**config.mk**
```make
export PLATFORM = asap7
export DESIGN_NAME = dir_input_ctrl
export DESIGN_NICKNAME = d
export VERILOG_FILES = /design/src/rtl/dir_input_ctrl.sv
export SDC_FILE = /design/constraint.sdc
export NUM_CORES = 1
export LEC_CHECK = 0
export BUFFER_PORTS_ARGS = -buffer_cell BUFx4_ASAP7_75t_R
export CELL_PAD_IN_SITES_DETAIL_PLACEMENT = 0
export CELL_PAD_IN_SITES_GLOBAL_PLACEMENT = 1
export CORE_MARGIN = 1.2
export CORE_UTILIZATION = 48
export CORNER = TC
export DETAILED_ROUTE_END_ITERATION = 7
export GPL_TIMING_DRIVEN = 0
export HOLD_SLACK_MARGIN = 5.0
export PLACE_DENSITY = 0.78
export SETUP_SLACK_MARGIN = 15.0
export SLEW_MARGIN = 20
export SYNTH_ARGS = -nofsm -noshare
export SYNTH_HDL_FRONTEND = slang
export SYNTH_SLANG_ARGS = --single-unit
```
**constraint.sdc**
```tcl
# times in ps, capacitances in fF
create_clock -name clk -period 700 [get_ports clk]
set_input_delay 70 -clock clk [delete_from_list [all_inputs] [get_ports clk]]
set_output_delay 70 -clock clk [all_outputs]
set_load 0.5 [all_outputs]
```
**src/rtl/dir_input_ctrl.sv**
```systemverilog
// dir_input_ctrl: synchronised, debounced multi-key front end whose direction presses
// are validated and queued, then committed one per game step.
module dir_input_ctrl #(
    parameter int               NUM_KEYS       = 4,
    parameter int               CNT_W          = 20,
    parameter logic [CNT_W-1:0] CNT_MAX        = 20'd499_999,
    parameter int               QDEPTH         = 4,
    parameter bit               KEY_ACTIVE_LOW = 1'b1
) (
    input  logic                      clk,
    input  logic                      rst_n,
    input  logic [NUM_KEYS-1:0]       key_in,
    input  logic                      move_tick,
    input  logic                      clr,
    output logic [NUM_KEYS-1:0]       key_level,
    output logic [NUM_KEYS-1:0]       key_flag,
    output logic [1:0]                dir_out,
    output logic                      dir_update,
    output logic [$clog2(QDEPTH):0]   q_count,
    output logic                      q_overflow
);

    localparam int                  PTR_W        = $clog2(QDEPTH);
    localparam int                  CQ_W         = PTR_W + 1;
    localparam logic [NUM_KEYS-1:0] RELEASED_RAW = {NUM_KEYS{KEY_ACTIVE_LOW}};
    localparam logic [CNT_W-1:0]    CNT_ONE      = CNT_W'(1);
    localparam logic [PTR_W-1:0]    PTR_ONE      = PTR_W'(1);
    localparam logic [CQ_W-1:0]     CQ_ONE       = CQ_W'(1);
    localparam logic [CQ_W-1:0]     CQ_FULL      = CQ_W'(QDEPTH);

    logic [NUM_KEYS-1:0] sync1_r;
    logic [NUM_KEYS-1:0] sync2_r;
    logic [NUM_KEYS-1:0] stable_r;
    logic [NUM_KEYS-1:0] stable_d_r;
    logic [NUM_KEYS-1:0] flag_r;
    logic [CNT_W-1:0]    cnt_r [NUM_KEYS];
    logic [NUM_KEYS-1:0] pressed_s;

    logic [1:0]          q_mem_r [QDEPTH];
    logic [PTR_W-1:0]    head_r;
    logic [PTR_W-1:0]    tail_r;
    logic [CQ_W-1:0]     count_r;
    logic [1:0]          dir_r;
    logic                update_r;
    logic                ovf_r;

    logic                cand_valid_s;
    logic [1:0]          cand_dir_s;
    logic [1:0]          ref_dir_s;
    logic                valid_s;
    logic                full_s;
    logic                pop_s;
    logic                push_s;
    logic                drop_s;

    // Synchronised raw level normalised so that 1 means pressed.
    assign pressed_s = sync2_r ^ RELEASED_RAW;

    // Synchroniser, per-channel debounce counter and registered press pulse.
    always_ff @(posedge clk) begin
        if (!rst_n) begin
            sync1_r    <= RELEASED_RAW;
            sync2_r    <= RELEASED_RAW;
            stable_r   <= '0;
            stable_d_r <= '0;
            flag_r     <= '0;
            for (int k = 0; k < NUM_KEYS; k++) begin
                cnt_r[k] <= '0;
            end
        end else begin
            sync1_r    <= key_in;
            sync2_r    <= sync1_r;
            stable_d_r <= stable_r;
            flag_r     <= stable_r & ~stable_d_r;
            for (int k = 0; k < NUM_KEYS; k++) begin
                if (pressed_s[k] != stable_r[k]) begin
                    if (cnt_r[k] == CNT_MAX) begin
                        stable_r[k] <= pressed_s[k];
                        cnt_r[k]    <= '0;
                    end else begin
                        cnt_r[k]    <= cnt_r[k] + CNT_ONE;
                    end
                end else begin
                    cnt_r[k] <= '0;
                end
            end
        end
    end

    // Candidate selection (lowest direction index wins) and queue control decode.
    always_comb begin
        cand_valid_s = 1'b1;
        cand_dir_s   = 2'd0;
        if (flag_r[0]) begin
            cand_dir_s = 2'd0;
        end else if (flag_r[1]) begin
            cand_dir_s = 2'd1;
        end else if (flag_r[2]) begin
            cand_dir_s = 2'd2;
        end else if (flag_r[3]) begin
            cand_dir_s = 2'd3;
        end else begin
            cand_valid_s = 1'b0;
        end

        if (count_r != '0) begin
            ref_dir_s = q_mem_r[tail_r - PTR_ONE];
        end else begin
            ref_dir_s = dir_r;
        end

        // Same axis means either a repeat or a reversal; both are rejected.
        valid_s = cand_valid_s && (cand_dir_s[1] != ref_dir_s[1]);
        full_s  = (count_r == CQ_FULL);
        pop_s   = move_tick && (count_r != '0);
        push_s  = valid_s && (!full_s || pop_s);
        drop_s  = valid_s && full_s && !pop_s;
    end

    // Direction queue, committed direction and sticky overflow; clr outranks tick and press.
    always_ff @(posedge clk) begin
        if (!rst_n) begin
            head_r   <= '0;
            tail_r   <= '0;
            count_r  <= '0;
            dir_r    <= 2'd0;
            update_r <= 1'b0;
            ovf_r    <= 1'b0;
            for (int i = 0; i < QDEPTH; i++) begin
                q_mem_r[i] <= 2'd0;
            end
        end else if (clr) begin
            head_r   <= '0;
            tail_r   <= '0;
            count_r  <= '0;
            dir_r    <= 2'd0;
            update_r <= 1'b0;
            ovf_r    <= 1'b0;
        end else begin
            update_r <= pop_s;
            if (pop_s) begin
                dir_r  <= q_mem_r[head_r];
                head_r <= head_r + PTR_ONE;
            end
            if (push_s) begin
                q_mem_r[tail_r] <= cand_dir_s;
                tail_r          <= tail_r + PTR_ONE;
            end
            if (push_s && !pop_s) begin
                count_r <= count_r + CQ_ONE;
            end else if (pop_s && !push_s) begin
                count_r <= count_r - CQ_ONE;
            end else begin
                count_r <= count_r;
            end
            if (drop_s) begin
                ovf_r <= 1'b1;
            end
        end
    end

    assign key_level  = stable_r;
    assign key_flag   = flag_r;
    assign dir_out    = dir_r;
    assign dir_update = update_r;
    assign q_count    = count_r;
    assign q_overflow = ovf_r;

endmodule

```
Yosys cells after proc, flatten, opt, wreduce, memory -nomap -nowiden
Memories as Yosys holds them, arrays and structs flattened. A register that Yosys moved wholly into a read port is not among the register bits.
Index checks and enable logic that the tools add are counted.
{ "classes": {"addsub": 9, "n_eq_ne": 10, "mux": 75, "n_bitwise": 16, "reduce_logical": 19} }
{ "ops": {"columns": ["cell", "count"], "rows": [
  ["2-to-1 mux 20 bit", 12],
  ["adder 20 x 1 -> 20 bit, second input constant", 4],
  ["== test 20 x 19 -> 1 bit, second input constant", 4],
  ["2-to-1 mux 1 bit", 54],
  ["2-to-1 mux 2 bit", 7],
  ["OR 1 bit", 12],
  ["inverter 4 bit", 2],
  ["AND reduction 2 bit", 4],
  ["logical AND 1 bit", 7],
  ["2-to-1 mux 3 bit", 2],
  ["!= test 1 bit", 5],
  ["adder 2 x 1 -> 2 bit, second input constant", 2],
  ["AND 4 bit", 1],
  ["OR reduction 2 bit", 2],
  ["adder 3 x 1 -> 3 bit, second input constant", 1],
  ["== test 3 bit, second input constant", 1],
  ["zero test 1 bit", 3],
  ["nonzero test 3 bit", 1],
  ["subtractor 3 x 1 -> 3 bit, second input constant", 1],
  ["nonzero test 2 bit", 1],
  ["subtractor 2 x 1 -> 2 bit, second input constant", 1],
  ["logical OR 1 bit", 1],
  ["inverter 1 bit", 1]
]} }
{ "totals": {"reg_bits": 29, "ram_bits": 88, "input_bits": 8, "out_inout_bits": 15, "word_cells": 144, "memories": 2} }
{ "mem_list": {"columns": ["memory", "depth", "width", "rd", "rd_clocked_by_memory_dff", "wr", "line", "text"], "rows": [
  ["cnt_r", 4, 20, 4, 0, 4, "36", "logic [CNT_W-1:0] cnt_r [NUM_KEYS];"],
  ["q_mem_r", 4, 2, 2, 1, 4, "39", "logic [1:0] q_mem_r [QDEPTH];"]
]} }

Logic depth before layout (Yosys ltp)
Gate-level depths: netlist of run 1.
{ "depth": {"ltp_word": 13, "ltp_mapped": 9, "ltp_nobuf": 7} }

Worst setup path before layout of run 1
Ideal clock, no wire load.
{ "synth_path": {"path_type": "reg-to-reg", "from": "memory cnt_r[2][0]", "to": "memory cnt_r[2][18]", "setup_time_ps": 17.4, "t_arrival_ps": 402.4, "required_ps": 682.6, "setup_slack_ps": 280.3, "path_stages_with_launch": 8, "cell_sequence": "DFFHQNx1 OR5x1 OR5x1 OR4x1 OR4x1 OR4x1 XOR2x2 AND2x2"} }
{ "synth_lines": {"columns": ["element", "line"], "rows": [
  ["from (decl)", "36"]
]} }

==> results of run 1 <==
## cells by family after synthesis
group	after synthesis	share of synthesized area, %
flip-flops	119	46.9
buffers and inverters	60	4.14
AO/OA/AOI/OAI	42	6.21
XOR/XNOR	18	3.90
AND/OR/NAND/NOR	319	38.8
## path summary, 6_finish.rpt
kind                                           endpoint  slack (ps)  cells past startpoint
worst min register to register    sync2_r[2]$_SDFF_PN1_          42                      1
worst max register to register  cnt_r[2][18]$_SDFF_PP0_         259                      7
worst max-delay path            cnt_r[2][18]$_SDFF_PP0_         259                      7
worst min-delay path              sync1_r[1]$_SDFF_PN1_          12                      3
## layout make-up
| type | count | area (µm²) |
|---|---|---|
| well taps | 90 | 2.62 |
| repair buffers | 21 | 2.14 |
| plain buffers | 15 | 1.09 |
| clock buffers | 27 | 5.03 |
| fillers | 795 | 66.1 |
| inverters | 45 | 1.97 |
| multi-input cells | 379 | 36.2 |
| flip-flops and latches | 119 | 34.7 |
| clock inverters | 4 | 0.321 |
## synth_stat cells
master / n
DFFHQNx1_ASAP7_75t_R: 119
AND3x1_ASAP7_75t_R: 91
NAND2x1_ASAP7_75t_R: 86
INVx1_ASAP7_75t_R: 45
OR3x1_ASAP7_75t_R: 34
AND2x2_ASAP7_75t_R: 32
OR2x2_ASAP7_75t_R: 28
OR4x1_ASAP7_75t_R: 21
BUFx2_ASAP7_75t_R: 15
AND4x1_ASAP7_75t_R: 14
OAI21x1_ASAP7_75t_R: 11
AO21x1_ASAP7_75t_R: 10
OA211x2_ASAP7_75t_R: 10
XOR2x2_ASAP7_75t_R: 10
XNOR2x2_ASAP7_75t_R: 8
OR5x1_ASAP7_75t_R: 6
OA21x2_ASAP7_75t_R: 5
AOI21x1_ASAP7_75t_R: 4
NOR2x1_ASAP7_75t_R: 3
AND5x1_ASAP7_75t_R: 2
AND3x2_ASAP7_75t_R: 1
AO33x2_ASAP7_75t_R: 1
AOI22x1_ASAP7_75t_R: 1
NOR3x1_ASAP7_75t_R: 1
## sequential cells by signal, indices dropped and copies added (netlist names)
signal / flops
key_level: 4
dir_update: 1
cnt_r: 80
head_r: 2
q_mem_r: 8
sync1_r: 4
q_count: 3
q_overflow: 1
dir_out: 2
tail_r: 2
stable_d_r: 4
sync2_r: 4
key_flag: 4
## worst max-delay path: cells and delay by family, from the launching register on
family	cells	cell delay [ps]
DFF	1	67
and+or+nand+nor	6	319
xor gates and xnor gates	1	40
## where the power goes
group | total, mW | internal [mW] | switching [mW]
clock | 0.229 | 0.148 | 0.0809
sequential | 0.204 | 0.203 | 0.000643
combinational | 0.00651 | 0.00276 | 0.00370
## routing by layer
layer | track usage, % | vias to the layer above
M1 | - | 1981
M2 | 14.9 | 2495
M3 | 13.0 | 103
M4 | 2.95 | 20
M5 | 2.27 | 0
M6 | 0 | 0
M7 | 0 | -
==> results.txt, run 1 <==
- First drt pass iteration count: 4
* Detail-routed via count per cell: 6.57
- The average instance in the mapped netlist occupies 0.133 µm².
- In this run the remaining antenna-violating nets after routing total 0.
* Minimum hold slack: 11.9 ps
- Number of nets in the layout: 606
- Of the cells placed in the final design, the portion with a size suffix greater than 1 is around a quarter.
- After clock tree synthesis, the clock-pin slew on the worst setup and hold paths is around 14 ps.
- Worst-path cell with the longest stage delay: DFFHQNx1_ASAP7_75t_R
- In this run, placement finished with an instance count of 669.
- Setup violations remaining at the end of the flow were counted as 0.
- Wires add up to 1120 µm.
- At the worst endpoint, the required time is 768 ps.
- The synthesized design spends more area on one cell type than any other, namely DFFHQNx1_ASAP7_75t_R.
* Total standard cell area after synthesis: 74.0 µm²
- When the netlist entered floorplanning its net count stood at around 570.
- Die area: 219 µm²
- Yosys warning count: 1
- After routing, the total negative slack on setup checks comes to 0 ps.
- Via count of the routed design: between 4000 and 5000
- Once the clock tree was built, the setup fixing pass inserted 0 buffers.
* GRT Resource Usage Total: 6.77%
- For this design the static power due to leakage is roughly 82 nW.
* TritonCTS clock tree: done
- RSZ-0062 raised after global routing: false
- Via count of the first global-routing pass: approximately 4500
- Number of I/O pins: 23
- Between clock sinks in the finished design, the worst skew comes to 5.28 ps.
* Final instance count without filler cells: 700
- Counting along the longest clock path gives a buffer depth of 2.
* Startpoint type of the worst setup path: register
- Post-synthesis sequential area ratio: 46.9%
* Worst voltage drop across the vdd grid: 1.74 mV
- The die is ~15 µm tall.
- Uppermost layer routed: M5
- In the post-route analysis, the smallest setup slack over all paths is 259 ps.
* Crit path max fanout: 6
- The worst register-to-register path begins at cnt_r[2][0]$_SDFF_PP0_.
- Utilization of the core after routing: a little under three fifths
- Leaving out fill and tap cells, the most frequent cell in the layout is DFFHQNx1_ASAP7_75t_R.
- The worst path needs 441 ps of the cycle, external delays included.
* Placer congestion estimate: between 0.5 and 0.6
* Num Clock Sinks: 119
- Number of distinct library cells after synthesis: 24
- The largest single stage delay on the critical path is ~67 ps.
* Pin slew with the least headroom to its limit: 60.3 ps
- Entering global routing, the biggest net connects 17 pins.
* CTS resizes: 0
- Total clock buffers created by CTS: 17
- Timing-limited maximum frequency: approximately 2300 MHz
* M3 layer wire length in the routed design: approximately 550 µm
- By instance count, the cell type seen most on the critical path is OR4x1_ASAP7_75t_R.
- Count of port buffers added during placement: 21
- Row generation in the floorplan step produced 45 rows.
- Clock tree synthesis selected as its root buffer the cell BUFx4_ASAP7_75t_R.
- Number of pins exceeding their max-slew limit in the final report: 0
- Clock latency of the later-clocked register in the worst-skew pair: roughly 83 ps
* Total chip power: between 400 and 500 µW
- Summed over all layers, the global routing overflow is 0.
* Routed len/inst: 1.60 µm
- Critical path data arrival time: 509 ps
- Share of the cycle needed by the critical path after routing: 63.0%
- Power density over the cells: 5230 mW/mm²
* Total routed wire length on the M2 layer: 486 µm
* Area growth from synthesis to layout: 13.7%
- First-pass GRT wire length: between 1500 and 2000 µm
- Synth top area cells: DFFHQNx1_ASAP7_75t_R 47%, AND3x1_ASAP7_75t_R 11%, NAND2x1_ASAP7_75t_R 10%
- The number of antenna diodes in the final layout is 0.
- The worst setup path is captured at a register.
- Initial core utilization: 49.2%
- Number of hold buffers added after cts: 0
* Launch instance of the worst min-delay path: key_in[1]
* Placed Area: 78.7 µm²
- Remaining design rule violation count: 0
- Wire segments on M4 add up to 59 µm in the final route.
- Gate count of the mapped netlist: 558
- The H-tree was split into 4 levels.
- Hold Vio Cnt, Final: 0
* Iter 0 DRT Violations: 86
- Detailed placement ended at an HPWL of between 800 and 900 µm.
* Status: finished, final reports clean
* Die outline width: 14.8 µm
* Finished layout cell area: 84.1 µm²
- Post-Place Worst Slack: 260 ps
- By startpoint and endpoint, the worst setup path is classified as register to register.
- The tool flagged a number of max-cap violations equal to 0.
* Most used cells in the layout excluding fill and tap cells: 119 x DFFHQNx1_ASAP7_75t_R, 91 x AND3x1_ASAP7_75t_R, 86 x NAND2x1_ASAP7_75t_R
* Worst slew margin relative to its limit: 81.1%
* Synthesis-stage register bit count: 119
- Area of the core: 150 µm²
* Share of Yosys cell area claimed by the top area cell type: a little under half
* Min-delay worst type: input port to register
- In this run the worst setup path begins at cnt_r[2][0]$_SDFF_PP0_.
* Critical-path cell list: OR5x1, OR5x1, OR4x1, OR4x1, OR4x1, XOR2x2, AND2x2
Power figures use the tool's default switching activity.
==> run 2, diff against run 1 <==
- CORE_UTILIZATION: 48 -> 45
- PLACE_DENSITY: 0.78 -> 0.77
- clock period: 700 -> 400 ps (I/O delays scaled with it)
==> results.txt, run 2 (synthesis results as in run 1) <==
- Status: finished, final reports clean (unchanged)
- Static Leak: 85.9 nW (was 81.5 nW)
- Critical-path cell list: OR5x1, OR5x1, OR4x1, OR4x1, OR4x1, XOR2x2, AND2x2 (unchanged).
* Share of the cycle needed by the critical path after routing: 94.0% (was 63.0%)
- The instance count after placement with tap cells included is 671 (was 669).
- The clock root buffer is BUFx4_ASAP7_75t_R (unchanged).
- The element type at the critical path end is a register (unchanged).
* Routed len/inst: 1.59 µm (was 1.60 µm)
- The maximum level of the CTS H-tree is 4 (unchanged).
- Die outline width: 15.2 µm (was 14.8 µm)
* Most frequent standard cell in the layout excluding fill and tap cells: DFFHQNx1_ASAP7_75t_R (unchanged)
- RSZ-0062 raised after global routing: false (unchanged)
- Total chip power: 775 µW (was 439 µW)
- The transition time at the pin with the least slew margin was 60.8 ps (was 60.3 ps).
- Worst-case clock buffer depth: 2 (unchanged)
* Final instance count without filler cells: 727 (was 700)
- The highest ir drop seen on vdd came to 2.86 mV (was 1.74 mV).
* Remaining design rule violation count: 0 (unchanged)
- Largest registers ranked by flip-flop count: cnt_r (80), q_mem_r (8) (unchanged)
- The global routing usage summed across all routing layers is 6.45% (was 6.77%).
* Number of nets with antenna violations after detailed routing: 0 (unchanged)
* First-pass GRT wire length: 1970 µm (was 1920 µm)
- The number of global-route vias before repair is 4491 (was 4501).
* Total clock buffers created by CTS: 17 (unchanged)
- Worst Clk Skew: 4.92 ps (was 5.28 ps)
- Maximum Capacitance Violations: 0 (unchanged)
- Placer congestion estimate: 0.523 (about the same)
* Diode insertion count for antenna repair: 0 (unchanged)
- Detailed-routed wire length on M4: 68 µm (was 59 µm)
- The post-route worst hold slack was 7.63 ps (was 11.9 ps).
- The post-route worst setup slack came to 23.9 ps (was 259 ps).
* Area growth from synthesis to layout: 16.7% (was 13.7%)
- Clk pin slew, worst setup/hold paths: 14 ps (about the same)
- Buf/Inv on CP: 0 (unchanged)
* Post-Place Worst Slack: -39.3 ps (was 260 ps)
- Clock latency of the later-clocked register in the worst-skew pair: 83 ps (about the same)
- The maximum number of pins on one net before global-route repair came to 17 (unchanged).
- Most used cells in the layout excluding fill and tap cells: 119 x DFFHQNx1_ASAP7_75t_R, 91 x AND3x1_ASAP7_75t_R, 86 x NAND2x1_ASAP7_75t_R (unchanged)
- The maximum net fanout on the critical path came to 5 (was 6).
- The ratio of routed vias to standard cells was 6.56 (was 6.57).
- The worst slew margin relative to its limit was 81.0% (was 81.1%).
- The post-layout minimum cycle time is 376 ps (was 441 ps).
- The total power density per cell area was 8980 mW/mm² (was 5230 mW/mm²).
- The number of max-slew violations in the final report was 0 (unchanged).
- Number of I/O pins: 23 (unchanged)
- Hold Vio Cnt, Final: 0 (unchanged)
* Count of port buffers added during placement: 21 (unchanged)
- Initial core utilization: 46.7% (was 49.2%)
* Via count of the routed design: 4771 (was 4599)
- Critical path data arrival time: 446 ps (was 509 ps)
- Number of failing setup endpoints in the final timing report: 0 (unchanged)
- The estimated wirelength of the detail-placed design was 814 µm (was 803 µm).
- Cell mode on critical path: OR4x1_ASAP7_75t_R (unchanged)
* First drt pass iteration count: 4 (unchanged)
- TritonCTS clock tree: done (unchanged)
- Total detailed-routing wirelength: 1160 µm (was 1120 µm)
- The die outline height came to 15.2 µm (was 14.8 µm).
- The area inside the core boundary came to 158 µm² (was 150 µm²).
* Top Family by Delay on Critical Path: simple AND/OR/NAND/NOR gates (unchanged)
- Setup_tns: 0 ps (unchanged)
- The critical path's largest stage delay came to 60 ps (was 67 ps).
- The routed length on M2 came to 493 µm (was 486 µm).
- Iter 0 DRT Violations: 87 (was 86)
* Number of nets in the layout: 632 (was 606)
- Residual overflow from global routing: 0 (unchanged)
- Share of layout cells above drive strength 1: 29.6% (was 26.6%)
- Startpoint type of the worst setup path: register (unchanged)
* Number of flip-flops in the largest register: 80 (unchanged)
- The cell with the largest stage delay on the worst path is DFFHQNx1_ASAP7_75t_R (unchanged).
- Category of the critical setup timing path: register to register (unchanged)
- The worst endpoint required time came to 470 ps (was 768 ps).
- Min-delay worst type: input port to register (unchanged)
* M3 layer wire length in the routed design: 570 µm (was 552 µm)
- Num Clock Sinks: 119 (unchanged)
- Timing-limited maximum frequency: 2660 MHz (was 2270 MHz)
- The number of placement rows is 46 (was 45).
* Die area: 232 µm² (was 219 µm²)
* Register name with the most flops: cnt_r (unchanged)
## run 2: cell count changes in the layout (fill, tap and decap cells not counted), sizes merged
cell	change
BUF	+25
## run 2: routing by layer
layer / vias up / part of all wire, % / track usage, %
M7: - / 0 / 0
M6: 0 / 0 / 0
M5: 0 / 2.1 / 1.87
M4: 22 / 5.9 / 2.86
M3: 139 / 49 / 12.8
M2: 2578 / 43 / 13.9
M1: 2032 / - / -
## run 2: cell type report
cell class              instances  area (µm²)
fillers                       835        71.9
multi-input cells             379        36.2
flip-flops and latches        119        34.7
clock buffers                  26        5.06
repair buffers                 47        4.30
well taps                      92        2.68
inverters                      45        1.97
plain buffers                  15        1.09
clock inverters                 4       0.321
## run 2: per-stage QoR
step | area (µm²) | util (%)
global route | 86.4 | 54.6
global placement | 78.8 | 49.8
CTS | 85.4 | 53.9
finish | 86.4 | 54.6
detailed placement | 78.8 | 49.8
floorplan | 74.0 | -
## run 2: worst reg2reg max path, stage delays in order, from the launching register on
cell                  delay, ps
DFFHQNx1_ASAP7_75t_R         60
OR5x1_ASAP7_75t_R            54
OR5x1_ASAP7_75t_R            55
OR4x1_ASAP7_75t_R            45
OR4x1_ASAP7_75t_R            40
OR4x1_ASAP7_75t_R            53
XOR2x2_ASAP7_75t_R           39
AND2x2_ASAP7_75t_R           19
## run 2: timing repair
action	CTS	global route
resized for setup	0	1
setup buffers	7	11
pin swaps	6	5
hold buffers	8	0
endpoints found under the hold margin	4	0
endpoints found under the setup margin	4	4
## run 2: final timing paths
kind | startpoint | endpoint | slack, ps | cells after the start
setup / recovery | cnt_r[2][2]$_SDFF_PP0_ | cnt_r[2][18]$_SDFF_PP0_ | 24 | 7
setup reg to reg | cnt_r[2][2]$_SDFF_PP0_ | cnt_r[2][18]$_SDFF_PP0_ | 24 | 7
hold / removal | clr | q_overflow$_SDFFE_PP0P_ | 8 | 4
hold reg to reg | sync1_r[1]$_SDFF_PN1_ | sync2_r[1]$_SDFF_PN1_ | 42 | 1
## run 2: report_power, final
group	total, mW	internal [mW]	switching, mW
logic	0.0133	0.00623	0.00699
registers	0.357	0.356	0.000873
clock network	0.405	0.262	0.144
==> run 3, diff against run 2 <==
- CTS_BUF_LIST: unset -> BUFx8_ASAP7_75t_R
==> results.txt, run 3 (synthesis results as in run 1) <==
- The cell with the most instances on the worst path is OR3x1_ASAP7_75t_R (was OR4x1_ASAP7_75t_R).
- Final instance count without filler cells: 721 (was 727)
- Worst-path cell with the longest stage delay: DFFHQNx1_ASAP7_75t_R (unchanged)
- The highest clock rate is 2660 MHz (about the same).
- Number of flip-flops in the largest register: 80 (unchanged)
* M3 layer wire length in the routed design: 568 µm (was 570 µm)
- Data required time of the worst path: 449 ps (was 470 ps)
- The number of buffers added on ports was 21 (unchanged).
- TritonCTS clock tree: done (unchanged)
* Share of the cycle needed by the critical path after routing: 93.9% (was 94.0%)
- The combinational share of power was 1.8% (was 1.7%).
- The remaining antenna violation count after routing came to 0 (unchanged).
- Register name with the most flops: cnt_r (unchanged)
- Proportion of power drawn by flip-flops and latches: 51.7% (was 46.0%)
- Status: finished, final reports clean (unchanged).
* Share of layout cells above drive strength 1: 28.6% (was 29.6%)
* Most used cells in the layout excluding fill and tap cells: 119 x DFFHQNx1_ASAP7_75t_R, 91 x AND3x1_ASAP7_75t_R, 86 x NAND2x1_ASAP7_75t_R (unchanged)
- The average wire per standard cell is 1.59 µm (about the same).
- The TritonCTS buffer count is 17 (unchanged).
* GRT Resource Usage Total: 6.45% (about the same)
- Startpoint type of the worst setup path: register (unchanged)
- The highest ir drop seen on vdd was 2.60 mV (was 2.86 mV).
* Area growth from synthesis to layout: 14.7% (was 16.7%)
- The most common library cell in the layout ignoring fill and taps was DFFHQNx1_ASAP7_75t_R (unchanged).
* Core Rows: 46 (unchanged)
* Maximum Capacitance Violations: 0 (unchanged)
* Hold Vio Cnt, Final: 0 (unchanged)
- The share of the core filled with cells was 53.6% (was 54.6%).
- Largest registers ranked by flip-flop count: cnt_r (80), q_mem_r (8) (unchanged).
- Power density over the cells: 8120 mW/mm² (was 8980 mW/mm²)
* Detail-routed via count per cell: 6.55 (was 6.56)
- Die height: 15.2 µm (unchanged)
* Critical path data arrival time: 425 ps (was 446 ps)
* Category of the critical setup timing path: register to register (unchanged)
- Total routed wire length on the M2 layer: 492 µm (was 493 µm)
* Number of failing setup endpoints in the final timing report: 0 (unchanged)
- The area inside the core boundary came to 158 µm² (unchanged).
* Slowest cell delay on critical path: 67 ps (was 60 ps)
- The number of ports placed on the die boundary came to 23 (unchanged).
* RSZ-0062 raised after global routing: false (unchanged)
- The proportion of total power due to net switching came to 20.8% (was 19.5%).
- Num Clock Sinks: 119 (unchanged)
* Via count of the first global-routing pass: 4468 (was 4491)
- The clock tree skew after final layout was 3.78 ps (was 4.92 ps).
* Number of cells in the design after placement: 671 (unchanged)
- The final wirelength is 1150 µm (was 1160 µm).
- The reported leakage power was 83.1 nW (was 85.9 nW).
- The die outline width came to 15.2 µm (unchanged).
- Internal: 545 µW (was 624 µW)
- Share of total power in the clock network: 46.5% (was 52.3%)
- The layout net count is 626 (was 632).
- Iter 0 DRT Violations: 73 (was 87)
* Clk pin slew, worst setup/hold paths: 14 ps (about the same)
* Via count of the routed design: 4723 (was 4771)
- Crit path max fanout: 5 (unchanged)
* Pin slew with the least headroom to its limit: 60.0 ps (was 60.8 ps)
- The type of the tightest min-delay check is input port to register (unchanged).
- The post-layout minimum cycle time is 376 ps (about the same).
- The global-route wire length before repair was 1960 µm (was 1970 µm).
* Placer congestion estimate: 0.523 (unchanged)
- Initial core utilization: 46.7% (unchanged)
- The source-to-sink clock delay at the later pin of the worst-skew pair was 62 ps (was 83 ps).
- Maximum number of pins on one net before global-route repair: 17 (unchanged)
- Post-detailed-placement half-perimeter wirelength: 814 µm (unchanged)
- The area of the die is 232 µm² (unchanged).
- The worst slew margin relative to its limit came to 81.3% (was 81.0%).
- Max H-tree Level: 4 (unchanged)
* Detailed-routed wire length on M4: 64 µm (was 68 µm)
* Number of pins exceeding their max-slew limit in the final report: 0 (unchanged)
* Clock root buffer: BUFx8_ASAP7_75t_R (was BUFx4_ASAP7_75t_R)
- The count of inserted antenna diode cells was 0 (unchanged).
* First drt pass iteration count: 5 (was 4)
- The net switching power is 144 µW (was 152 µW).
- Critical-path cell list: OR5x1, OR4x1, OR3x1, OR3x1, OR2x2, XOR2x2, AND2x2 (was OR5x1, OR5x1, OR4x1, OR4x1, OR4x1, XOR2x2, AND2x2).
- The maximum clock path buffer count was 2 (unchanged).
- Remaining design rule violation count: 0 (unchanged)
- CP endpoint kind: register (unchanged)
* Residual overflow from global routing: 0 (unchanged)
-- run 3: through the flow --
stage | power, mW | cell area (µm²) | hold slack, ps | TNS, ps | setup slack (ps)
floorplan | 0.375 | 74.0 | 41.3 | -25.3 | -17.1
global placement | 0.378 | 78.8 | 46.2 | -70.0 | -35.5
detailed placement | 0.378 | 78.8 | 46.2 | -90.5 | -39.3
CTS | 0.693 | 84.0 | 16.8 | 0 | 16.7
global route | 0.705 | 84.8 | 16.8 | 0 | 15.8
finish | 0.689 | 84.8 | 19.3 | 0 | 24.3
-- run 3: area by class of cell --
| cell class | instances | area (µm²) |
|---|---|---|
| plain buffers | 15 | 1.09 |
| flip-flops and latches | 119 | 34.7 |
| multi-input cells | 379 | 36.2 |
| fillers | 832 | 73.5 |
| clock inverters | 9 | 0.642 |
| inverters | 45 | 1.97 |
| clock buffers | 21 | 3.67 |
| repair buffers | 41 | 3.83 |
| well taps | 92 | 2.68 |
-- run 3: metal layers --
layer  global-route usage (%)  share of wire (%)
M4                       2.82                5.6
M7                          0                  0
M5                       1.82                2.2
M2                       14.0                 43
M6                          0                  0
M3                       12.8                 49
-- run 3: worst paths after layout --
| path | startpoint | endpoint | slack (ps) | cells past startpoint |
|---|---|---|---|---|
| max | cnt_r[3][0]$_SDFF_PP0_ | cnt_r[3][16]$_SDFF_PP0_ | 24 | 7 |
| min | key_in[0] | sync1_r[0]$_SDFF_PN1_ | 19 | 4 |
| max reg2reg | cnt_r[3][0]$_SDFF_PP0_ | cnt_r[3][16]$_SDFF_PP0_ | 24 | 7 |
| min reg2reg | sync1_r[1]$_SDFF_PN1_ | sync2_r[1]$_SDFF_PN1_ | 43 | 1 |
-- run 3: what timing repair did --
item,4_1_cts,5_1_grt
hold buffers,4,0
endpoints found under the hold margin,4,0
setup buffers,7,9
pin swaps,6,5
endpoints found under the setup margin,4,4
resized for setup,0,1
-- run 3: worst max-delay path: cells and delay by family, from the launching register on --
family | cells | cell delay, ps
simple gates | 6 | 261
flops | 1 | 67
xor+xnor | 1 | 34
-- run 3: power by group through the flow --
stage / logic, mW / registers (mW) / clock network, mW
finish: 0.0123 / 0.356 / 0.320
global route: 0.0131 / 0.356 / 0.336
CTS: 0.0124 / 0.356 / 0.325
detailed placement: 0.0113 / 0.367 / 0
global placement: 0.0112 / 0.367 / 0
floorplan: 0.00832 / 0.367 / 0
